Note: the PDK is modified. The flow below ran on IHP SG13G2 with a modified .lib file, in which the cells' delays, pin capacitances and power were randomly rescaled. The results are therefore not those of the original IHP SG13G2. The other PDK files (.lef, .gds, wire RC) are unchanged.

==> src/rtl/loop_index_sequencer.sv <==
// loop_index_sequencer
// Registered, back-pressurable index sweep from start_index up to LIMIT-1.
// Each accepted handshake beat (idx_valid && idx_ready) advances the index.
// When the sweep completes, done pulses for one cycle. An abort in RUN returns
// the block to IDLE and pulses aborted for one cycle.
//
// Ports:
//   clk          clock
//   rst_n        synchronous active-low reset
//   start        request a sweep (sampled only in IDLE)
//   start_index  first index of the sweep (sampled with start)
//   abort        cancel the sweep (honoured only in RUN)
//   idx_ready    downstream accepts the current index
//   idx_valid    index is valid
//   index        current index (loop_if.index)
//   done         one-cycle completion pulse (loop_if.done)
//   aborted      one-cycle abort pulse
//   busy         block is not idle
//   iter_count   beats accepted in the current or most recent sweep
module loop_index_sequencer #(
    parameter int unsigned IDX_W = 4,
    parameter int unsigned LIMIT = 10
) (
    input  logic             clk,
    input  logic             rst_n,
    input  logic             start,
    input  logic [IDX_W-1:0] start_index,
    input  logic             abort,
    input  logic             idx_ready,
    output logic             idx_valid,
    output logic [IDX_W-1:0] index,
    output logic             done,
    output logic             aborted,
    output logic             busy,
    output logic [IDX_W:0]   iter_count
);

    localparam int unsigned CNT_W = IDX_W + 1;
    localparam logic [IDX_W-1:0] LIMIT_IDX = IDX_W'(LIMIT);
    localparam logic [IDX_W-1:0] LAST_IDX  = IDX_W'(LIMIT - 1);

    typedef enum logic [1:0] {
        ST_IDLE = 2'd0,
        ST_RUN  = 2'd1,
        ST_DONE = 2'd2
    } state_t;

    state_t           state;
    state_t           state_n;
    logic [IDX_W-1:0] index_n;
    logic [CNT_W-1:0] iter_n;
    logic             valid_n;
    logic             done_n;
    logic             aborted_n;
    logic             busy_n;

    logic             beat_c;
    logic             last_c;

    assign beat_c = idx_valid && idx_ready;
    assign last_c = (index == LAST_IDX);

    // State and output registers; every output is a flop.
    always_ff @(posedge clk) begin
        if (!rst_n) begin
            state      <= ST_IDLE;
            index      <= '0;
            iter_count <= '0;
            idx_valid  <= 1'b0;
            done       <= 1'b0;
            aborted    <= 1'b0;
            busy       <= 1'b0;
        end else begin
            state      <= state_n;
            index      <= index_n;
            iter_count <= iter_n;
            idx_valid  <= valid_n;
            done       <= done_n;
            aborted    <= aborted_n;
            busy       <= busy_n;
        end
    end

    // Next-state and next-output logic.
    always_comb begin
        state_n   = state;
        index_n   = index;
        iter_n    = iter_count;
        valid_n   = idx_valid;
        done_n    = 1'b0;
        aborted_n = 1'b0;
        busy_n    = busy;

        unique case (state)
            ST_IDLE: begin
                busy_n  = 1'b0;
                valid_n = 1'b0;
                if (start) begin
                    index_n = start_index;
                    iter_n  = '0;
                    busy_n  = 1'b1;
                    if (start_index < LIMIT_IDX) begin
                        state_n = ST_RUN;
                        valid_n = 1'b1;
                    end else begin
                        // Empty loop: go straight to the completion cycle.
                        state_n = ST_DONE;
                        done_n  = 1'b1;
                    end
                end
            end

            ST_RUN: begin
                if (beat_c) begin
                    iter_n = iter_count + CNT_W'(1);
                end
                // Completion takes priority over a simultaneous abort.
                if (beat_c && last_c) begin
                    state_n = ST_DONE;
                    valid_n = 1'b0;
                    done_n  = 1'b1;
                end else if (abort) begin
                    state_n   = ST_IDLE;
                    valid_n   = 1'b0;
                    aborted_n = 1'b1;
                    busy_n    = 1'b0;
                end else if (beat_c) begin
                    index_n = index + IDX_W'(1);
                end
            end

            ST_DONE: begin
                state_n = ST_IDLE;
                valid_n = 1'b0;
                busy_n  = 1'b0;
            end

            default: begin
                state_n = ST_IDLE;
                valid_n = 1'b0;
                busy_n  = 1'b0;
            end
        endcase
    end

endmodule

==> config.mk <==
export PLATFORM = ihp-sg13g2
export DESIGN_NAME = loop_index_sequencer
export DESIGN_NICKNAME = d
export VERILOG_FILES = /design/src/rtl/loop_index_sequencer.sv
export SDC_FILE = /design/constraint.sdc
export NUM_CORES = 1
export LEC_CHECK = 0
export BUFFER_PORTS_ARGS = -buffer_cell sg13g2_buf_2
export CORE_AREA = 18 18 81 84
export DETAILED_ROUTE_END_ITERATION = 10
export DIE_AREA = 0 0 99 102
export GPL_TIMING_DRIVEN = 0
export LIB_FILES = /design/modified/sg13g2_stdcell_typ_1p20V_25C.lib
export SETUP_SLACK_MARGIN = 0.3
export SLEW_MARGIN = 20
export SYNTH_ARGS = -nofsm -noshare
export SYNTH_HDL_FRONTEND = slang
export SYNTH_SLANG_ARGS = --single-unit
export TNS_END_PERCENT = 10
==> constraint.sdc <==
create_clock -name clk -period 1.4 [get_ports clk]
set_clock_uncertainty 0.15 [all_clocks]
set_input_delay 0.21 -clock clk [delete_from_list [all_inputs] [get_ports clk]]
set_output_delay 0.21 -clock clk [all_outputs]
set_load 0.05 [all_outputs]
==> ihp-sg13g2_excerpts/config.mk <==
# Excerpt of ihp-sg13g2/config.mk
# The design's config.mk overrides what is set with ?=.
export DONT_USE_CELLS += \
sg13g2_lgcp_1 \
sg13g2_sighold \
sg13g2_slgcp_1 \
sg13g2_dfrbp_2
export MIN_ROUTING_LAYER    ?= Metal2
export MAX_ROUTING_LAYER    ?= Metal5
==> ihp-sg13g2_excerpts/tech.lef <==
# Excerpt of ihp-sg13g2/lef/sg13g2_tech.lef
LAYER Metal1
  TYPE ROUTING ;
  DIRECTION HORIZONTAL ;
  PITCH 0.42 ;
  WIDTH 0.16 ;
END Metal1
LAYER Metal2
  TYPE ROUTING ;
  DIRECTION VERTICAL ;
  PITCH 0.48 ;
  WIDTH 0.20 ;
END Metal2
LAYER Metal3
  TYPE ROUTING ;
  DIRECTION HORIZONTAL ;
  PITCH 0.42 ;
  WIDTH 0.20 ;
END Metal3
LAYER Metal4
  TYPE ROUTING ;
  DIRECTION VERTICAL ;
  PITCH 0.48 ;
  WIDTH 0.20 ;
END Metal4
LAYER Metal5
  TYPE ROUTING ;
  DIRECTION HORIZONTAL ;
  PITCH 0.42 ;
  WIDTH 0.20 ;
END Metal5
# Excerpt of ihp-sg13g2/lef/sg13g2_stdcell.lef
SITE CoreSite
  CLASS CORE ;
  SIZE 0.48 BY 3.78 ;
END CoreSite
==> ihp-sg13g2_excerpts/setRC.tcl <==
# Excerpt of ihp-sg13g2/setRC.tcl
# Resistance in kohm and capacitance in pF, per um of wire. Final timing uses extracted values instead.
set_layer_rc -layer Metal2 -resistance 2.53519E-03 -capacitance 1.69121E-04
set_layer_rc -layer Metal3 -resistance 1.54329E-03 -capacitance 1.82832E-04
set_layer_rc -layer Metal4 -resistance 6.31424E-04 -capacitance 1.66454E-04
set_layer_rc -layer Metal5 -resistance 6.84051E-04 -capacitance 8.57431E-05
set_wire_rc -signal -resistance 2.07259E-03 -capacitance 1.73072E-04
set_wire_rc -clock -resistance 2.48603E-03 -capacitance 1.44812E-04
==> ihp-sg13g2_excerpts/modified/cells.lib <==
/* modified .lib (not the original values) */
/* An excerpt, not the whole library; the values are the modified ones that the flow read. It holds,
   for a selection of cell families, the type with the most instances after synthesis of run 1. Some
   cells of the worst setup path after layout of run 1 are included. Some of that path's arcs have
   their delay table, with only the index points near the path's slews and loads. Where several
   tables fit an arc's edges, the slowest sets its delay; tables that set no delay on this path are
   left out. Further tables are examples, with their first few index points only. Other cells,
   attributes and tables are omitted. */
/* /design/modified/sg13g2_stdcell_typ_1p20V_25C.lib (modified) */
library (sg13g2_stdcell_typ_1p20V_25C) {
  delay_model : table_lookup;
  capacitive_load_unit (1,pf);
  leakage_power_unit : "1pW";
  time_unit : "1ns";
  voltage_unit : "1V";
  nom_voltage : 1.2;
  power_lut_template (POWER_7x7ds1) {
    variable_1 : input_transition_time;
    variable_2 : total_output_net_capacitance;
  }
  lu_table_template (TIMING_DELAY_7x7ds1) {
    variable_1 : input_net_transition;
    variable_2 : total_output_net_capacitance;
  }
  power_lut_template (passive_POWER_7x1ds1) {
    variable_1 : input_transition_time;
  }
  cell (sg13g2_a21oi_1) {
    area : 9.072;
    cell_leakage_power : 116.767;
    pin (Y) {
      direction : "output";
      function : "!((A1*A2)+B1)";
      max_capacitance : 0.3;
      timing () {
        related_pin : "A1";
        timing_sense : negative_unate;
        timing_type : combinational;
        cell_rise (TIMING_DELAY_7x7ds1) {
          index_1 ("0.0186, 0.0966");
          index_2 ("0.001, 0.0234, 0.039");
          values ( \
            "0.0351826, 0.134027, 0.201552", \
            "0.0544859, 0.158371, 0.226214" \
          );
        }
      }
    }
    pin (A1) {
      direction : "input";
      capacitance : 0.00295364;
    }
    pin (A2) {
      direction : "input";
      capacitance : 0.0029885;
    }
    pin (B1) {
      direction : "input";
      capacitance : 0.00282072;
    }
  }
  cell (sg13g2_and2_1) {
    area : 9.072;
    cell_leakage_power : 162.38;
    pin (X) {
      direction : "output";
      function : "(A*B)";
      max_capacitance : 0.3;
      timing () {
        related_pin : "A";
        timing_sense : positive_unate;
        timing_type : combinational;
        cell_rise (TIMING_DELAY_7x7ds1) {
          index_1 ("0.0186, 0.0966, 0.174");
          index_2 ("0.001, 0.0234, 0.039");
          values ( \
            "0.0550269, 0.112118, 0.148392", \
            "0.0817444, 0.139643, 0.175854", \
            "0.0992771, 0.157862, 0.19426" \
          );
        }
      }
    }
    pin (A) {
      direction : "input";
      capacitance : 0.00315277;
    }
    pin (B) {
      direction : "input";
      capacitance : 0.00314479;
    }
  }
  cell (sg13g2_buf_16) {
    area : 45.36;
    cell_leakage_power : 1551.64;
    pin (X) {
      direction : "output";
      function : "A";
      max_capacitance : 4.8;
      timing () {
        related_pin : "A";
        timing_sense : positive_unate;
        timing_type : combinational;
        cell_fall (TIMING_DELAY_7x7ds1) {
          index_1 ("0.0186, 0.0966");
          index_2 ("0.001, 0.3744, 0.624");
          values ( \
            "0.0757475, 0.155472, 0.198374", \
            "0.120188, 0.201466, 0.244262" \
          );
        }
      }
    }
    pin (A) {
      direction : "input";
      capacitance : 0.0182434;
    }
  }
  cell (sg13g2_dfrbpq_1) {
    area : 48.9888;
    cell_leakage_power : 541.147;
    pin (Q) {
      direction : "output";
      function : "IQ";
      max_capacitance : 0.3;
    }
    pin (CLK) {
      direction : "input";
      capacitance : 0.00235423;
      internal_power () {
        rise_power (passive_POWER_7x1ds1) {
          index_1 ("0.0186, 0.0966");
          values ( \
            "0.0143608, 0.0138587" \
          );
        }
      }
    }
    pin (D) {
      direction : "input";
      capacitance : 0.00120668;
    }
    pin (RESET_B) {
      direction : "input";
      capacitance : 0.00432366;
    }
    ff (IQ,IQN) {
      clear : "RESET_B'";
      clocked_on : "CLK";
      next_state : "D";
    }
  }
  cell (sg13g2_dfrbpq_2) {
    area : 50.8032;
    pin (Q) {
      direction : "output";
      function : "IQ";
      max_capacitance : 0.6;
      timing () {
        related_pin : "CLK";
        timing_sense : non_unate;
        timing_type : rising_edge;
        cell_fall (TIMING_DELAY_7x7ds1) {
          index_1 ("0.0186, 0.0966");
          index_2 ("0.001, 0.0468");
          values ( \
            "0.151784, 0.208544", \
            "0.185979, 0.242673" \
          );
        }
      }
    }
    pin (CLK) {
      direction : "input";
      capacitance : 0.0023622;
    }
    pin (D) {
      direction : "input";
      capacitance : 0.00120979;
    }
    pin (RESET_B) {
      direction : "input";
      capacitance : 0.00436111;
    }
    ff (IQ,IQN) {
      clear : "RESET_B'";
      clocked_on : "CLK";
      next_state : "D";
    }
  }
  cell (sg13g2_inv_1) {
    area : 5.4432;
    cell_leakage_power : 95.1348;
    pin (Y) {
      direction : "output";
      function : "!(A)";
      max_capacitance : 0.3;
      timing () {
        related_pin : "A";
        timing_sense : negative_unate;
        timing_type : combinational;
        cell_rise (TIMING_DELAY_7x7ds1) {
          index_1 ("0.0186, 0.0966, 0.174");
          index_2 ("0.001, 0.0234, 0.039");
          values ( \
            "0.0226212, 0.0933866, 0.140951", \
            "0.0438167, 0.140117, 0.189576", \
            "0.0544052, 0.177133, 0.232361" \
          );
        }
      }
    }
    pin (A) {
      direction : "input";
      capacitance : 0.00301082;
    }
  }
  cell (sg13g2_mux2_1) {
    area : 18.144;
    cell_leakage_power : 270.973;
    pin (X) {
      direction : "output";
      function : "(!S*A0)+(S*A1)";
      max_capacitance : 0.3;
      timing () {
        related_pin : "A0";
        timing_sense : positive_unate;
        timing_type : combinational;
        cell_rise (TIMING_DELAY_7x7ds1) {
          index_1 ("0.0186, 0.0966");
          index_2 ("0.001, 0.0234");
          values ( \
            "0.0583219, 0.110455", \
            "0.0845385, 0.136917" \
          );
        }
      }
    }
    pin (A0) {
      direction : "input";
      capacitance : 0.00314202;
    }
    pin (A1) {
      direction : "input";
      capacitance : 0.00325961;
    }
    pin (S) {
      direction : "input";
      capacitance : 0.00570685;
    }
  }
  cell (sg13g2_nand2_1) {
    area : 7.2576;
    cell_leakage_power : 105.619;
    pin (Y) {
      direction : "output";
      function : "!(A*B)";
      max_capacitance : 0.3;
      internal_power () {
        related_pin : "B";
        rise_power (POWER_7x7ds1) {
          index_1 ("0.0186, 0.0966");
          index_2 ("0.001, 0.0234, 0.039");
          values ( \
            "0.00343349, 0.00369318, 0.00364974", \
            "0.00316497, 0.00345357, 0.00346272" \
          );
        }
      }
    }
    pin (A) {
      direction : "input";
      capacitance : 0.00354969;
    }
    pin (B) {
      direction : "input";
      capacitance : 0.00366309;
    }
  }
  cell (sg13g2_nand2b_2) {
    area : 14.5152;
    pin (Y) {
      direction : "output";
      function : "!(!A_N*B)";
      max_capacitance : 0.6;
      timing () {
        related_pin : "A_N";
        timing_sense : positive_unate;
        timing_type : combinational;
        cell_fall (TIMING_DELAY_7x7ds1) {
          index_1 ("0.0186, 0.0966, 0.174");
          index_2 ("0.001, 0.0468, 0.078");
          values ( \
            "0.109478, 0.244703, 0.331466", \
            "0.159103, 0.29462, 0.381495", \
            "0.193101, 0.330286, 0.417192" \
          );
        }
      }
    }
    pin (A_N) {
      direction : "input";
      capacitance : 0.00270561;
    }
    pin (B) {
      direction : "input";
      capacitance : 0.00690726;
    }
  }
  cell (sg13g2_nand3_1) {
    area : 9.072;
    pin (Y) {
      direction : "output";
      function : "!(A*B*C)";
      max_capacitance : 0.3;
      timing () {
        related_pin : "B";
        timing_sense : negative_unate;
        timing_type : combinational;
        cell_fall (TIMING_DELAY_7x7ds1) {
          index_1 ("0.0186, 0.0966, 0.174");
          index_2 ("0.001, 0.0234, 0.039");
          values ( \
            "0.0693092, 0.245236, 0.366137", \
            "0.103091, 0.289985, 0.411496", \
            "0.125368, 0.330994, 0.454627" \
          );
        }
      }
    }
    pin (A) {
      direction : "input";
      capacitance : 0.00354212;
    }
    pin (B) {
      direction : "input";
      capacitance : 0.00370167;
    }
    pin (C) {
      direction : "input";
      capacitance : 0.00366438;
    }
  }
  cell (sg13g2_nor2_1) {
    area : 7.2576;
    cell_leakage_power : 109.459;
    pin (Y) {
      direction : "output";
      function : "!(A+B)";
      max_capacitance : 0.3;
      internal_power () {
        related_pin : "B";
        rise_power (POWER_7x7ds1) {
          index_1 ("0.0186, 0.0966");
          index_2 ("0.001, 0.0234, 0.039");
          values ( \
            "0.00380024, 0.00451104, 0.00451531", \
            "0.00365832, 0.00408012, 0.00414054" \
          );
        }
      }
    }
    pin (A) {
      direction : "input";
      capacitance : 0.00370963;
    }
    pin (B) {
      direction : "input";
      capacitance : 0.00356125;
    }
  }
  cell (sg13g2_nor2_2) {
    area : 10.8864;
    pin (Y) {
      direction : "output";
      function : "!(A+B)";
      max_capacitance : 0.3;
      timing () {
        related_pin : "B";
        timing_sense : negative_unate;
        timing_type : combinational;
        cell_rise (TIMING_DELAY_7x7ds1) {
          index_1 ("0.0186, 0.0966");
          index_2 ("0.001, 0.0234");
          values ( \
            "0.0403792, 0.129112", \
            "0.0670604, 0.173215" \
          );
        }
      }
    }
    pin (A) {
      direction : "input";
      capacitance : 0.00708005;
    }
    pin (B) {
      direction : "input";
      capacitance : 0.00683727;
    }
  }
  cell (sg13g2_o21ai_1) {
    area : 9.072;
    cell_leakage_power : 287.473;
    pin (Y) {
      direction : "output";
      function : "!((A1+A2)*B1)";
      max_capacitance : 0.3;
      timing () {
        related_pin : "A1";
        timing_sense : negative_unate;
        timing_type : combinational;
        cell_rise (TIMING_DELAY_7x7ds1) {
          index_1 ("0.0186, 0.0966");
          index_2 ("0.001, 0.0234");
          values ( \
            "0.0681783, 0.2281", \
            "0.0972553, 0.261153" \
          );
        }
      }
    }
    pin (A1) {
      direction : "input";
      capacitance : 0.00370871;
    }
    pin (A2) {
      direction : "input";
      capacitance : 0.00367466;
    }
    pin (B1) {
      direction : "input";
      capacitance : 0.00353059;
    }
  }
  cell (sg13g2_tiehi) {
    area : 7.2576;
    cell_leakage_power : 88.8411;
    pin (L_HI) {
      direction : "output";
      function : "1";
    }
  }
  cell (sg13g2_xnor2_1) {
    area : 14.5152;
    cell_leakage_power : 223.982;
    pin (Y) {
      direction : "output";
      function : "!(A^B)";
      max_capacitance : 0.3;
    }
    pin (A) {
      direction : "input";
      capacitance : 0.00466609;
    }
    pin (B) {
      direction : "input";
      capacitance : 0.0042233;
    }
  }
  cell (sg13g2_xor2_1) {
    area : 14.5152;
    pin (X) {
      direction : "output";
      function : "(A^B)";
      max_capacitance : 0.3;
      timing () {
        related_pin : "B";
        timing_sense : positive_unate;
        timing_type : combinational;
        when : "!A";
        cell_fall (TIMING_DELAY_7x7ds1) {
          index_1 ("0.0966, 0.174");
          index_2 ("0.001, 0.0234, 0.039");
          values ( \
            "0.143588, 0.223404, 0.268833", \
            "0.170794, 0.252618, 0.298592" \
          );
        }
      }
    }
    pin (A) {
      direction : "input";
      capacitance : 0.00476857;
    }
    pin (B) {
      direction : "input";
      capacitance : 0.00426256;
    }
  }
}
# results with the modified .lib
# Word-level counts from Yosys, hierarchy flattened
# Index checks and enable logic that the tools add are counted.
[word_totals]
latch_bits = 0
out_inout_bits = 13
reg_bits = 15
elab_cells = 55
mem_count = 0
input_bits = 9
rom_bits = 0
ram_bits = 0
[classes]
mul = 0
n_bitwise = 2
eq_ne = 8
n_addsub = 2
mux = 26
shift = 0
n_reduce_logical = 9
magnitude_cmp = 1
n_div = 0
[op_table]
columns = ["operator", "count"]
rows = [
  ["$mux 4", 4],
  ["$mux 1", 10],
  ["$mux 5", 2],
  ["$ne 2x2->1 const B", 5],
  ["$pmux 5 s2", 1],
  ["$mux 2", 4],
  ["$pmux 4 s2", 1],
  ["$pmux 1 s2", 3],
  ["$add 5x1->5 const B", 1],
  ["$reduce_and 5->1", 1],
  ["$add 4x1->4 const B", 1],
  ["$eq 4x4->1 const B", 1],
  ["$lt 4x4->1 const B", 1],
  ["$pmux 2 s2", 1],
  ["$reduce_and 2->1", 2],
  ["$ne 3x3->1 const B", 1],
  ["$reduce_and 3->1", 1],
  ["$reduce_or 3->1", 1],
  ["$eq 2x1->1 const B", 1],
  ["$logic_and 1x1->1", 2],
  ["$logic_not 2->1", 1],
  ["$not 1->1", 2],
  ["$reduce_bool 2->1", 1],
]

# Logic depth before layout (Yosys ltp)
# Gate-level depths: netlist of run 1.
[logic_depth]
word_depth = 5
ltp_mapped = 7
ltp_nobuf = 5

# Least setup slack after synthesis of run 1
# No wires, ideal clock.
[synth_timing]
path_type = "reg2reg"
start = "register idx_valid"
end = "register index[3]"
arrival_time_ns = 1.096
n_path_buf = 0
setup_slack_ns = 0.042
synth_period_minus_slack_ns = 1.358
setup_time_ns = 0.112
required_time_ns = 1.138
path_stages_with_launch = 6
path_cell_list = "dfrbpq_1 nand2_1 nor4_2 nor3_2 nand3_1 nand2b_1"
[synth_via]
elab_chain_len = 4
elab_cells_between_ends = 5
cone_classes = "2 x eq/ne; 3 x reduce/logical"
[synth_rtl]
columns = ["element", "line", "source"]
rows = [
  ["start: declaration", "30", "output logic idx_valid,"],
  ["start signal: assignment", "77", "idx_valid <= valid_n;"],
  ["$logic_and 1x1->1 *", "60", "assign beat_c = idx_valid && idx_ready;"],
  ["$logic_and 1x1->1", "118", "if (beat_c && last_c) begin"],
  ["$ne 2x2->1 (no source line)", "n/a", ""],
  ["$reduce_and 5->1 (no source line) *", "n/a", ""],
  ["end signal: assignment", "75", "index <= index_n;"],
  ["end: declaration", "31", "output logic [IDX_W-1:0] index,"],
]
# Every way passes the cells marked *; elsewhere a longest branch is shown, timed or not.
# A chain may end at the register's enable or synchronous reset.

# Worst setup path in the final report of run 1
[layout_timing]
start = "register state[1]"
end = "register iter_count[2]"
[layout_via]
elab_chain_len = 3
elab_cells_between_ends = 7
cone_classes = "3 x eq/ne; 1 x mux; 3 x reduce/logical"
[layout_rtl]
columns = ["element", "line", "source"]
rows = [
  ["start: declaration", "48", "state_t state;"],
  ["start signal: assignment", "74", "state <= state_n;"],
  ["$eq 2x1->1 / $logic_not 2->1 (equally long branches)", "94", "unique case (state)"],
  ["$ne 2x2->1 (no source line) / $reduce_bool 2->1 (equally long branches)", "n/a", ""],
  ["$reduce_and 3->1 (no source line)", "n/a", ""],
  ["end signal: assignment", "76", "iter_count <= iter_n;"],
  ["end: declaration", "35", "output logic [IDX_W:0] iter_count"],
]
# Parallel ways exist; a longest one is shown, timed or not.

# Use of the excerpt's cells after synthesis of run 1
[synth_cells_by_type]
columns = ["lib_cell", "count", "area_um2"]
rows = [
  ["dfrbpq_1", 15, 734.8],
  ["nand2_1", 11, 79.8],
  ["nor2_1", 9, 65.3],
  ["a21oi_1", 6, 54.4],
  ["nand3_1", 6, 54.4],
  ["inv_1", 5, 27.2],
  ["o21ai_1", 4, 36.3],
  ["and2_1", 3, 27.2],
  ["xnor2_1", 2, 29.0],
  ["xor2_1", 2, 29.0],
  ["buf_16", 1, 45.4],
  ["mux2_1", 1, 18.1],
  ["nand2b_2", 1, 14.5],
  ["nor2_2", 1, 10.9],
  ["tiehi", 1, 7.3],
  ["other types (13)", 28, 324.7],
  ["all cells", 96, 1558.5],
]

# Slew, load and delay along the final worst setup path of run 1
# With extracted wires. A load is pins plus wire; the timer also models wire resistance, so a delay can differ from the table's value at that load.
[layout_path_start]
path_type = "reg2reg"
launch_clock_arrival_ns = 0.2254
[layout_arcs]
columns = ["lib_cell", "pins", "edges", "wire_delay_in_ns", "input_slew_ns", "fanout", "output_load_pF", "arc_delay_ns", "out_arrival_ns"]
rows = [
  ["dfrbpq_2", "CLK -> Q", "rise -> fall", 0.0000, 0.0566, 1, 0.0185, 0.1900, 0.4155],
  ["buf_16", "A -> X", "fall -> fall", 0.0001, 0.0373, 2, 0.0236, 0.0912, 0.5068],
  ["buf_16", "A -> X", "fall -> fall", 0.0002, 0.0252, 3, 0.0152, 0.0825, 0.5895],
  ["nand2b_2", "A_N -> Y", "fall -> fall", 0.0002, 0.0229, 3, 0.0166, 0.1582, 0.7479],
  ["buf_2", "A -> X", "fall -> fall", 0.0002, 0.0956, 1, 0.0074, 0.1268, 0.8749],
  ["nor2_2", "B -> Y", "fall -> rise", 0.0000, 0.0323, 3, 0.0135, 0.0964, 0.9713],
  ["nand3_1", "B -> Y", "rise -> fall", 0.0002, 0.1037, 1, 0.0060, 0.1468, 1.1183],
  ["xor2_1", "B -> X", "fall -> fall", 0.0001, 0.1045, 1, 0.0069, 0.1675, 1.2858],
  ["nor2_1", "B -> Y", "fall -> rise", 0.0001, 0.0912, 1, 0.0021, 0.0830, 1.3689],
]
[layout_capture]
arrival_time_ns = 1.3689
required_time_ns = 1.3544
setup_slack_ns = -0.0145

# results with the modified .lib
==> results of run 1 <==
[logic make-up after synthesis]
family	synth area share
other	0.00466
AOI/OAI and AO/OA	0.0966
DFF	0.472
xor gates and xnor gates	0.0373
and+or+nand+nor	0.317
muxes	0.0116
buffers and inverters	0.0617
[worst register-to-register path, delay by kind of cell, from the launching register on]
family / cells / stage delay [ps]
xor gates and xnor gates: 1 / 170
buffers and inverters: 3 / 300
DFF: 1 / 190
and+or+nand+nor: 4 / 490
[timing repair]
action | in CTS | in global routing
resized for setup | 8 | 3
endpoints found under the setup margin | 15 | 15
pin swaps | 11 | 8
setup buffers | 4 | 2
hold buffers | 0 | 0
[synthesized netlist by cell type (2+ instances only)]
cell,n,area [µm²]
o21ai_1,4,36.3
nand2b_1,4,36.3
dfrbpq_1,15,735
a21oi_1,6,54.4
xor2_1,2,29.0
nor2_1,9,65.3
nor3_1,7,63.5
nor3_2,4,65.3
inv_1,5,27.2
a22oi_1,3,32.5
nand3_1,6,54.4
xnor2_1,2,29.0
and2_1,3,27.2
nand2_1,11,79.8
nor2b_1,2,18.1
[cell usage in the layout (no fill, tap or decap), types with 3 or more instances in the layout]
| master | count |
|---|---|
| inv_1 | 5 |
| nor2_1 | 9 |
| buf_1 | 8 |
| dfrbpq_1 | 9 |
| tiehi | 15 |
| nand3_1 | 6 |
| nor3_1 | 5 |
| a22oi_1 | 3 |
| dfrbpq_2 | 6 |
| nor3_2 | 6 |
| and2_1 | 3 |
| buf_2 | 27 |
| a21oi_1 | 6 |
| o21ai_1 | 4 |
| nand2b_1 | 3 |
| nand2_1 | 10 |
[how the worst max path moves through the flow]
stage	from	end	slack, ps	cells past startpoint
after global routing	state[1]$_SDFFE_PN0P_	iter_count[2]$_SDFFE_PN0P_	-100	8
after floorplan	state[1]$_SDFFE_PN0P_	index[3]$_SDFFE_PN0P_	190	6
after CTS	state[1]$_SDFFE_PN0P_	iter_count[2]$_SDFFE_PN0P_	-30	8
final	state[1]$_SDFFE_PN0P_	iter_count[2]$_SDFFE_PN0P_	-10	8
after global placement	start	index[2]$_SDFFE_PN0P_	90	6
after detailed placement	state[1]$_SDFFE_PN0P_	index[2]$_SDFFE_PN0P_	-290	8
[metal layers]
metal	track usage	share of wire	routed length [µm]
Metal4	0	0.020	58
Metal5	0	0	0
Metal3	0.0665	0.40	1150
Metal2	0.121	0.58	1710
[flip-flops by register name (all words and copies together), names as in the netlist]
| name | flops |
|---|---|
| busy | 1 |
| aborted | 1 |
| done | 1 |
| idx_valid | 1 |
| iter_count | 5 |
| index | 4 |
| state | 2 |
[per-stage QoR]
stage / total power, mW / util / hold slack (ps) / setup TNS [ps]
finish: 1.17 / 0.511 / 61.7 / -27.5
global route: 1.22 / 0.511 / 22.7 / -379
floorplan: 0.907 / - / 162 / 0
detailed placement: 0.947 / 0.466 / 129 / -1300
global placement: 0.945 / 0.462 / 128 / 0
CTS: 1.18 / 0.504 / 44.7 / -32.8
[cell type report]
type | count | area share
sequential | 15 | 0.364
multi-input combinational | 72 | 0.363
timing repair buffer | 28 | 0.140
tie | 15 | 0.0531
buffer | 3 | 0.0337
clock buffer | 8 | 0.0328
inverter | 5 | 0.0133
[power by group]
group | switching, mW | internal [mW]
registers | 0.0131 | 0.782
clock network | 0.0921 | 0.129
logic | 0.0818 | 0.0751
==> flow_results.org, run 1 <==
** Status
- Outcome :: finished with violations
- Failing checks :: negative setup slack

** Setup path
- STA classifies the critical path startpoint as a flip-flop.
- By instance count, the cell type seen most on the critical path is buf_16.
- Register-to-Register Path Depth :: 8
- In this design, the largest share of critical-path delay is due to simple AND/OR/NAND/NOR gates.
- STA classifies the critical path endpoint as a flip-flop.
- The startpoint identified for the worst register-to-register timing path is state[1]$_SDFFE_PN0P_.
- In this run the register-to-register setup slack is -10 ps.
- Traced cell by cell, the critical path runs through buf_16 -> buf_16 -> nand2b_2 -> buf_2 -> nor2_2 -> nand3_1 -> xor2_1 -> nor2_1.
- Highest fanout seen on the critical path :: 3
- For this design, the slowest cell found on the critical path is dfrbpq_2.
- Data on the critical path arrives at its endpoint at 1370 ps.
- The worst register-to-register path ends at iter_count[2]$_SDFFE_PN0P_.
- The worst setup path is of the flip-flop to flip-flop kind.
- Endpoint required time on the critical path :: 1350 ps
- Together, buffers and inverters on the worst path number 3.
- On the worst path, the slowest cell contributes a delay of 190 ps.

** Timing
- The total count of hold-check failures in the final report came to 0.
- Setup slack on the critical path of the routed design comes to -14.5 ps.
- Maximum frequency from static timing analysis :: 707 MHz
- The worst pin sits at a relative slew slack of 0.899.
- The final count of pins violating max slew is 0.
- Setup repair after global routing could not meet its margin everywhere.
- Post-route fraction of the period consumed by the critical path :: 1.01
- Max-fanout violation count :: 0
- Number of failing setup endpoints in the final timing report :: 2
- The smallest clock period supported by the final layout is computed as 1410 ps.
- At the pin with the least slew margin, the transition time is 253 ps.

** Worst hold path
- Cell depth of the worst hold path :: 3
- The tightest min-delay check is of the input pin to flip-flop type.
- The worst hold path begins at abort.
- Hold EP :: aborted$_SDFF_PP0_

** Drt
- Wire length reported by the detailed router :: 2920 µm
- DRC violations left :: 0
- The routed layout has 755 vias.
- DR pass1 iterations :: 4
- Using the TritonRoute via totals, the vias-per-cell ratio works out to 5.17.
- The detail route stage leaves a number of antenna-violating nets equal to 0.
- Number of DRC markers in iteration 0 :: 69
- Dividing the detail-routed wire length by the instance count gives 20.0 µm.

** Clocking
- Count of clock tree sinks :: 15
- Clock-pin transition on the worst setup and hold timing paths :: 60 ps
- Clock insertion delay at the later pin of the skew report :: 230 ps
- Maximum clock insertion buffer count :: 2
- Clock buffer count from CTS :: 5
- Clock tree root buffer cell :: buf_2
- H-tree levels :: 2
- TritonCTS built the clock tree.

** Layout
- Cell area after layout :: 2050 µm²
- Number of nets in the final layout :: 154
- The repair_antennas step left the layout with diodes totalling 0.
- Excluding fillers, the count of instances in the completed layout stands at 146.
- Of the cells placed in the final design, the portion with a size suffix greater than 1 is 0.342.
- The sequential cells in the finished layout cover a total of 746 µm².
- In the final layout, the multi-input gates occupy 744 µm².
- Counting the fill cells in the layout gives 253.
- Synth-to-Final Area Change :: 31.4%

** GRT
- Number of global-route vias before repair :: 753
- Remaining global-route overflow :: 0
- Entering global routing, the biggest net connects 9 pins.
- The initial antenna violation count came to 0.
- First-pass GRT wire length :: 4740 µm
- Across every metal layer, demand over resource in global routing totals 0.0455.

** Floorplanning
- Area of the core :: 4010 µm²
- 22 I/O pins were placed.
- Full die area :: 10100 µm²
- Die outline width :: 99 µm
- Initial core utilization :: 0.389
- Height of the chip :: 102 µm
- During tapcell insertion the tool placed 0 well taps.
- The floorplan has 17 rows.

** Synthesis
- Count of warnings emitted by yosys :: 1
- A synthesized cell averages 16.2 µm².
- Of the synthesized area, sequential elements account for 0.472.
- Among all flip-flop cells after synthesis, the most frequent one is dfrbpq_1.
- After synthesis, the netlist uses 28 different library cells.
- Post-Syn Instances :: 96
- Summed instance area of the synthesized netlist :: 1560 µm²
- In this run, synthesis produced a sequential element count of 15.

** Place
- Prior to clock tree synthesis, the placed netlist has a worst setup slack of -287 ps.
- Counting tap cells, the placed design contains a total of 132 instances.
- Placer's final routability congestion estimate :: 0.470
- Placed standard-cell area :: 1870 µm²
- The HPWL after detailed placement is 2180 µm.
- The count of buffers added on input and output ports is 20.

** Power
- Max rail drop VDD :: 0.00356 V
- In this run the static leakage power is 189 nW.
- Total power density per cell area :: 573 nW/µm²

** Run
- Max-capacitance violation count :: 0
No activity file was read; power rests on OpenSTA's default activity.
==> run 2: changes to the inputs <==
--- a/config.mk
+++ b/config.mk
@@ -6,11 +6,13 @@
 export NUM_CORES = 1
 export LEC_CHECK = 0
 export BUFFER_PORTS_ARGS = -buffer_cell sg13g2_buf_2
+export CAP_MARGIN = 20
 export CORE_AREA = 18 18 81 84
 export DETAILED_ROUTE_END_ITERATION = 10
 export DIE_AREA = 0 0 99 102
 export GPL_TIMING_DRIVEN = 0
 export LIB_FILES = /design/modified/sg13g2_stdcell_typ_1p20V_25C.lib
+export PLACE_DENSITY_LB_ADDON = 0.2
 export SETUP_SLACK_MARGIN = 0.3
 export SLEW_MARGIN = 20
 export SYNTH_ARGS = -nofsm -noshare
# results with the modified .lib
==> run 2 against run 1 <==
The flow still finishes with violations (negative setup slack); sequential share of layout area grew 0.39 points; combinational power hardly changed; total power shrank 0.13%; first-iteration DRC count fell by 13%; design area is 1.1% lower; critical path depth stayed put; routed wire length is 2.8% lower; final cell count shrank 2.1%; worst hold slack got worse by 5.2 ps.
==> flow_results.org, run 2 (synthesis results as in run 1) <==
** Status
- The run finished, with violations left.
- Failing checks :: negative setup slack

** Layout
- Final cell utilization of the core :: 0.505
- The largest registers in the layout are iter_count: 5 flops, index: 4 flops, state: 2 flops.
- Commonest non-fill, non-tap cells in the layout :: 26 x buf_2, 15 x tiehi, 9 x nor2_1, 9 x nand2_1, 9 x dfrbpq_1
- More flip-flops sit in one register than any other, and that register is iter_count.
- Cell area after layout :: 2030 µm²
- Summing all multi-input logic gate instances after layout gives 746 µm².
- Synth-to-Final Area Change :: 30.0%
- Register area :: 746 µm²
- Layout cell share with drive strength beyond 1 :: 0.350
- Counting the fill cells in the layout gives 255.
- Max reg flops :: 5
- Leading cell type in the layout, fill and taps excluded :: buf_2
- Fin cells :: 143
- Number of nets in the final layout :: 151
- N_diodes :: 0

** Timing
- The total count of hold-check failures in the final report came to 0.
- Across all hold checks on the routed design, the worst slack comes to 56.5 ps.
- Max-fanout violation count :: 0
- Setup violations remaining at the end of the flow were counted as 5.
- The final count of pins violating max slew came to 0.
- Of the available clock period, the critical path in the final layout requires 1.04.
- Setup total negative slack on the finished layout was measured at -164 ps.
- Setup repair after global routing could not meet its margin everywhere.
- Static timing analysis puts the maximum clock frequency at 685 MHz.
- At the pin with the least slew margin, the transition time is 261 ps.
- Worst max-slew margin expressed relative to the limit :: 0.896
- Worst Setup Slack, final :: -60.8 ps
- Counting I/O delays and the setup requirement, the final critical path takes 1460 ps.

** Setup path
- In this run the critical register-to-register path is captured at index[0]$_SDFFE_PN0P_.
- Worst-case register-to-register setup slack :: -60 ps
- The largest single stage delay on the critical path is 230 ps.
- Depth of the critical timing path with buffers and inverters included :: 8
- Register-to-Register Path Depth :: 8
- STA classifies the critical path endpoint as a flip-flop.
- CP startpoint kind :: flip-flop
- Grouping stages by cell kind, the critical path spends the most delay in simple AND/OR/NAND/NOR gates.
- RR Startpoint :: state[1]$_SDFFE_PN0P_
- Traced cell by cell, the critical path runs through buf_16 -> buf_16 -> nand2b_2 -> buf_1 -> nor4_2 -> buf_1 -> nor4_1 -> nor3_1.
- Data arrives at the worst endpoint at 1420 ps.
- Critical Setup Path Class :: flip-flop to flip-flop
- CP max-delay cell :: nor4_2
- For the worst setup path, the data required time is 1360 ps.
- Along the worst path, the maximum fanout reaches 4.
- Together, buffers and inverters on the worst path number 4.

** GRT
- First-pass GRT wire length :: 4760 µm
- The initial antenna violation count is 0.
- Global routing usage summed across all routing layers :: 0.0438
- Remaining global-route overflow :: 0
- Maximum number of pins on one net before global-route repair :: 9
- The number of global-route vias before repair came to 806.

** Floorplanning
- For this configuration, the core starts out at a cell density of 0.389.
- Area of the core :: 4010 µm²
- Tap Cells :: 0
- Full die area :: 10100 µm²
- Io pins :: 22
- Row cnt :: 17
- In this run the vertical extent of the chip is 102 µm.
- Measured along the x axis, the die boundary spans 99 µm.

** Worst hold path
- Worst min-delay path class :: input pin to flip-flop
- Cell depth of the worst hold path :: 2
- The worst hold path terminates at iter_count[0]$_SDFFE_PN0P_.
- Hold path startpoint :: rst_n

** Power
- Across the VDD grid, the largest voltage drop is 0.00490 V.
- Power spread over the standard cell area amounts to 578 nW/µm².
- Static leakage power :: 189 nW

** Clocking
- CTS placed an instance of buf_2 at the clock tree root.
- Count of hold buffers inserted by post-cts repair :: 0
- Clock-pin transition on the worst setup and hold timing paths :: 60 ps
- Count of clock tree sinks :: 15
- TritonCTS built the clock tree.
- TritonCTS created 5 clock buffers.
- The longest clock path from root to sink contains 2 buffers.
- Clock insertion delay at the later pin of the skew report :: 220 ps
- H-tree levels :: 2

** Drt
- Remaining number of nets flagged by the antenna check after routing :: 0
- Summed over all nets, wire length on Metal4 after detailed routing comes to 72 µm.
- After detailed routing, the average wire length per cell comes to 19.8 µm.
- Total number of vias :: 767
- Routed Metal2 length :: 1570 µm
- After the first detailed-routing iteration, the DRC count stood at 60.
- Wire length reported by the detailed router :: 2840 µm
- DRC violations left :: 0
- Before antenna repair, the detailed router went through 4 iterations.
- Post-DR vias/cell :: 5.36
- Metal3 Routed Length :: 1200 µm

** Place
- Port Buf Inserts :: 20
- Routability-driven placement finished with a final weighted congestion of 0.495.
- DP HPWL :: 2200 µm
- In this run, placement finished with an instance count of 132.
- Summing all placed instances gives a cell area of 1870 µm².

** Run
- Max-capacitance violation count :: 0
==> run 2: cell count changes in the layout (fill, tap and decap cells not counted) <==
cell	delta
nor3_1	+1
buf_1	-2
nor3_2	-1
nand2b_1	-1
buf_2	-1
nand2_1	-1
nand2b_2	+1
nand2_2	+1
==> run 2: metal layers <==
metal | GRT usage | part of all wire | vias up
Metal1 | - | - | 413
Metal2 | 0.113 | 0.55 | 333
Metal5 | 0 | 0 | -
Metal4 | 0 | 0.025 | 0
Metal3 | 0.0669 | 0.42 | 21
==> run 2: cell type report <==
class | instances | share of cell area
buffer | 3 | 0.0340
clock buffer | 8 | 0.0331
inverter | 5 | 0.0134
multi-input combinational | 72 | 0.368
sequential | 15 | 0.368
tie | 15 | 0.0537
timing repair buffer | 25 | 0.130
==> run 2: worst register-to-register path: cells and delay by family (launching register included) <==
kind | cells | stage delay (ps)
DFF | 1 | 190
buffers and inverters | 4 | 440
and+or+nand+nor | 4 | 540
==> run 2: metrics by stage <==
stage / power (mW) / setup slack [ps]
after global routing: 1.21 / -154
after CTS: 1.17 / -101
after floorplan: 0.907 / 192
after global placement: 0.945 / 91.6
after detailed placement: 0.948 / -306
final: 1.17 / -60.8
==> run 2: worst max path at each step <==
stage               slack (ps)                   from                    end
finish                     -60  state[1]$_SDFFE_PN0P_  index[0]$_SDFFE_PN0P_
floorplan                  190  state[1]$_SDFFE_PN0P_  index[3]$_SDFFE_PN0P_
global route              -150  state[1]$_SDFFE_PN0P_  index[3]$_SDFFE_PN0P_
detailed placement        -310  state[1]$_SDFFE_PN0P_  index[1]$_SDFFE_PN0P_
global placement            90  state[1]$_SDFFE_PN0P_  index[3]$_SDFFE_PN0P_
CTS                       -100  state[1]$_SDFFE_PN0P_  index[3]$_SDFFE_PN0P_
==> run 2: what timing repair did <==
item / in CTS / in global routing
setup buffers: 3 / 0
endpoints found under the hold margin: 0 / 0
gates resized for setup: 7 / 4
setup endpoints to repair: 13 / 14
pin swaps: 3 / 6
==> run 2: power breakdown <==
group	switching (mW)	total, mW	internal [mW]
logic	0.0796	0.154	0.0746
registers	0.0136	0.796	0.782
clock network	0.0930	0.222	0.129
==> run 3: changes to the inputs <==
--- a/config.mk
+++ b/config.mk
@@ -5,11 +5,11 @@
 export SDC_FILE = /design/constraint.sdc
 export NUM_CORES = 1
 export LEC_CHECK = 0
-export BUFFER_PORTS_ARGS = -buffer_cell sg13g2_buf_2
 export CAP_MARGIN = 20
 export CORE_AREA = 18 18 81 84
 export DETAILED_ROUTE_END_ITERATION = 10
 export DIE_AREA = 0 0 99 102
+export DONT_BUFFER_PORTS = 1
 export GPL_TIMING_DRIVEN = 0
 export LIB_FILES = /design/modified/sg13g2_stdcell_typ_1p20V_25C.lib
 export PLACE_DENSITY_LB_ADDON = 0.2
==> constraint.sdc (replaced) <==
create_clock -name clk -period 1.6 [get_ports clk]
set_clock_uncertainty 0.15 [all_clocks]
set_input_delay 0.24 -clock clk [delete_from_list [all_inputs] [get_ports clk]]
set_output_delay 0.24 -clock clk [all_outputs]
set_load 0.05 [all_outputs]
# results with the modified .lib
==> run 3 against run 2 <==
The flow now finishes without violations; sequential cell count stayed put; critical path depth unchanged; clock-buffer cell count unchanged; core utilization shrank 4.4 points; non-clock buffer count fell by 17; final cell count is 12% lower; highest routed layer unchanged.
==> flow_results.org, run 3 (synthesis results as in run 1) <==
** Layout
- Leading cell type in the layout, fill and taps excluded :: tiehi
- Number of nets in the final layout :: 134
- Commonest non-fill, non-tap cells in the layout :: 15 x tiehi, 11 x dfrbpq_1, 10 x nand2_1, 9 x nor2_1, 8 x buf_1
- The number of antenna diodes in the final layout is 0.
- The register with the most flip-flops in the layout has 5 of them.
- The largest registers in the layout are iter_count: 5 flops, index: 4 flops, state: 2 flops.
- Of the cells placed in the final design, the portion with a size suffix greater than 1 is 0.190.
- Synth-to-Final Area Change :: 18.7%
- Fin cells :: 126
- Counting flops per register, the top entry is iter_count.

** Timing
- Tmin final :: 1420 ps
- Min Hold Slack :: 50.9 ps
- Max Transition Viols Final :: 0
- Number of failing setup endpoints in the final timing report :: 0
- Maximum frequency from static timing analysis :: 703 MHz
- Worst max-slew margin expressed relative to the limit :: 0.887
- Max-fanout violation count :: 0
- The total count of hold-check failures in the final report was 0.
- Setup TNS :: 0 ps
- Post-route fraction of the period consumed by the critical path :: 0.889
- At the pin with the least slew margin, the transition time is 284 ps.
- Setup repair after global routing missed its margin :: yes

** Clocking
- TritonCTS built the clock tree.
- Clock-pin slew was measured on the worst setup and hold paths at 60 ps.
- Clock insertion delay at the later pin of the skew report :: 240 ps
- Count of clock tree sinks :: 15
- The cell sitting at the root of the clock tree is a buf_2.
- Maximum clock insertion buffer count :: 2
- Counting the buffers created by CTS gives 5.
- H-tree levels :: 2

** Power
- Pint :: 0.845 mW
- Of the total power, the clock network draws 0.200.
- Power spread over the standard cell area amounts to 547 nW/µm².
- Of the total power, combinational logic draws 0.092.
- Power after layout :: 1.01 mW
- Of the total power, the share spent switching nets is 0.164.
- Share of power burned in registers :: 0.708
- For this design the static power due to leakage is 207 nW.
- Switching power :: 0.166 mW
- The worst-case IR drop observed on VDD is 0.00285 V.

** Setup path
- Of all nets on the critical path, the largest fanout is 4.
- Data arrival time of the critical path :: 1380 ps
- First element of the critical path :: state[1]$_SDFFE_PN0P_
- RR Startpoint :: state[1]$_SDFFE_PN0P_
- Endpoint required time on the critical path :: 1560 ps
- Critical Setup Path Class :: flip-flop to flip-flop
- The worst setup path is captured at a flip-flop.
- CP startpoint kind :: flip-flop

** GRT
- Remaining global-route overflow :: 0
- Number of global-route vias before repair :: 717
- The initial antenna violation count is 0.
- Global routing usage summed across all routing layers :: 0.0445
- First-pass GRT wire length :: 4580 µm
- Maximum number of pins on one net before global-route repair :: 9

** Place
- Number of placed cells counting well taps :: 112
- Port Buf Inserts :: 0
- Summed over all nets, the half-perimeter wirelength after detailed placement is 2240 µm.
- At the end of routability-driven placement, the weighted congestion stood at 0.509.

** Drt
- Remaining number of nets flagged by the antenna check after routing :: 0
- The pre-antenna-repair detailed-routing pass consisted of 4 iterations.
- In the routed layout, each cell is associated on average with a via count of 5.60.
- For this block, the initial DRC count from the detailed router was 27.
- Wire length reported by the detailed router :: 2920 µm
- The detailed router placed 705 vias in this run.
- After detailed routing, the average wire length per cell comes to 23.2 µm.
- DRC violations left :: 0

** Floorplanning
- Io pins :: 22
- Tap Cells :: 0
- The initial utilization of the core area, before any placement, comes to 0.389.
- Die outline width :: 99 µm
- In this run the vertical extent of the chip is 102 µm.
- Area of the core :: 4010 µm²
- The die covers 10100 µm².
- In this run the core area contains 17 standard-cell rows.

** Run
- Max-capacitance violation count :: 0

** Worst hold path
- Worst min-delay path class :: input pin to flip-flop
- In this run the most critical hold path is launched from start_index[2].

** Status
- Outcome :: completed
==> run 3: cell count changes in the layout (fill, tap and decap cells not counted) <==
cell | before | now
buf_2 | 26 | 6
buf_1 | 6 | 8
dfrbpq_1 | 9 | 11
dfrbpq_2 | 6 | 4
nand2b_1 | 2 | 4
nand2b_2 | 3 | 1
dlygate4sd3_1 | 0 | 1
nand2_1 | 9 | 10
nand2_2 | 2 | 1
nor3_1 | 6 | 7
nor3_2 | 5 | 4
==> run 3: critical path, cell delays in order, from the launching register on <==
cell	delay, ps
dfrbpq_2	190
buf_16	90
buf_16	80
nand2b_2	140
buf_1	110
nor2_2	110
nand3_1	150
xor2_1	170
nor2_1	110
==> run 3: timing repair <==
item,4_1_cts,5_1_grt
gates resized for setup,9,0
setup buffers,5,0
endpoints found under the setup margin,15,13
pin swaps,1,0
endpoints found under the hold margin,2,0
hold buffers,1,0
==> run 3: worst paths after layout <==
| path | endpoint | slack, ps | cells after the start |
|---|---|---|---|
| worst min-delay path | index[2]$_SDFFE_PN0P_ | 50 | 3 |
| worst max register to register | iter_count[2]$_SDFFE_PN0P_ | 180 | 8 |
| worst max-delay path | iter_count[2]$_SDFFE_PN0P_ | 180 | 8 |
| worst min register to register | index[0]$_SDFFE_PN0P_ | 250 | 2 |
==> run 3: layout make-up <==
type / instances / area (µm²)
Fill cell: 258 / 2160
Sequential cell: 15 / 742
Multi-Input combinational cell: 72 / 724
Timing Repair Buffer: 8 / 112
Tie cell: 15 / 109
Buffer: 3 / 68.9
Clock buffer: 8 / 67.1
Inverter: 5 / 27.2
==> run 3: power groups by stage <==
stage          clock network (mW)  logic (mW)  registers, mW
2_1_floorplan                   0      0.0685          0.723
3_3_place_gp                    0      0.0778          0.727
3_5_place_dp                    0      0.0805          0.727
4_1_cts                     0.208      0.0921          0.717
5_1_grt                     0.226       0.101          0.717
6_report                    0.202      0.0928          0.717
==> run 3: metrics by stage <==
stage / instance area [µm²] / setup WS (ps) / util
5_1_grt: 1850 / 65.0 / 0.462
4_1_cts: 1850 / 180 / 0.462
2_1_floorplan: 1670 / 310 / -
3_5_place_dp: 1680 / -160 / 0.419
6_report: 1850 / 178 / 0.462
3_3_place_gp: 1670 / 185 / 0.415
==> run 3: metal layers <==
metal	routed length, µm	up-vias	track usage
Metal5	0	-	0
Metal4	11	0	0
Metal3	1340	6	0.0747
Metal2	1560	319	0.106
Metal1	-	380	-
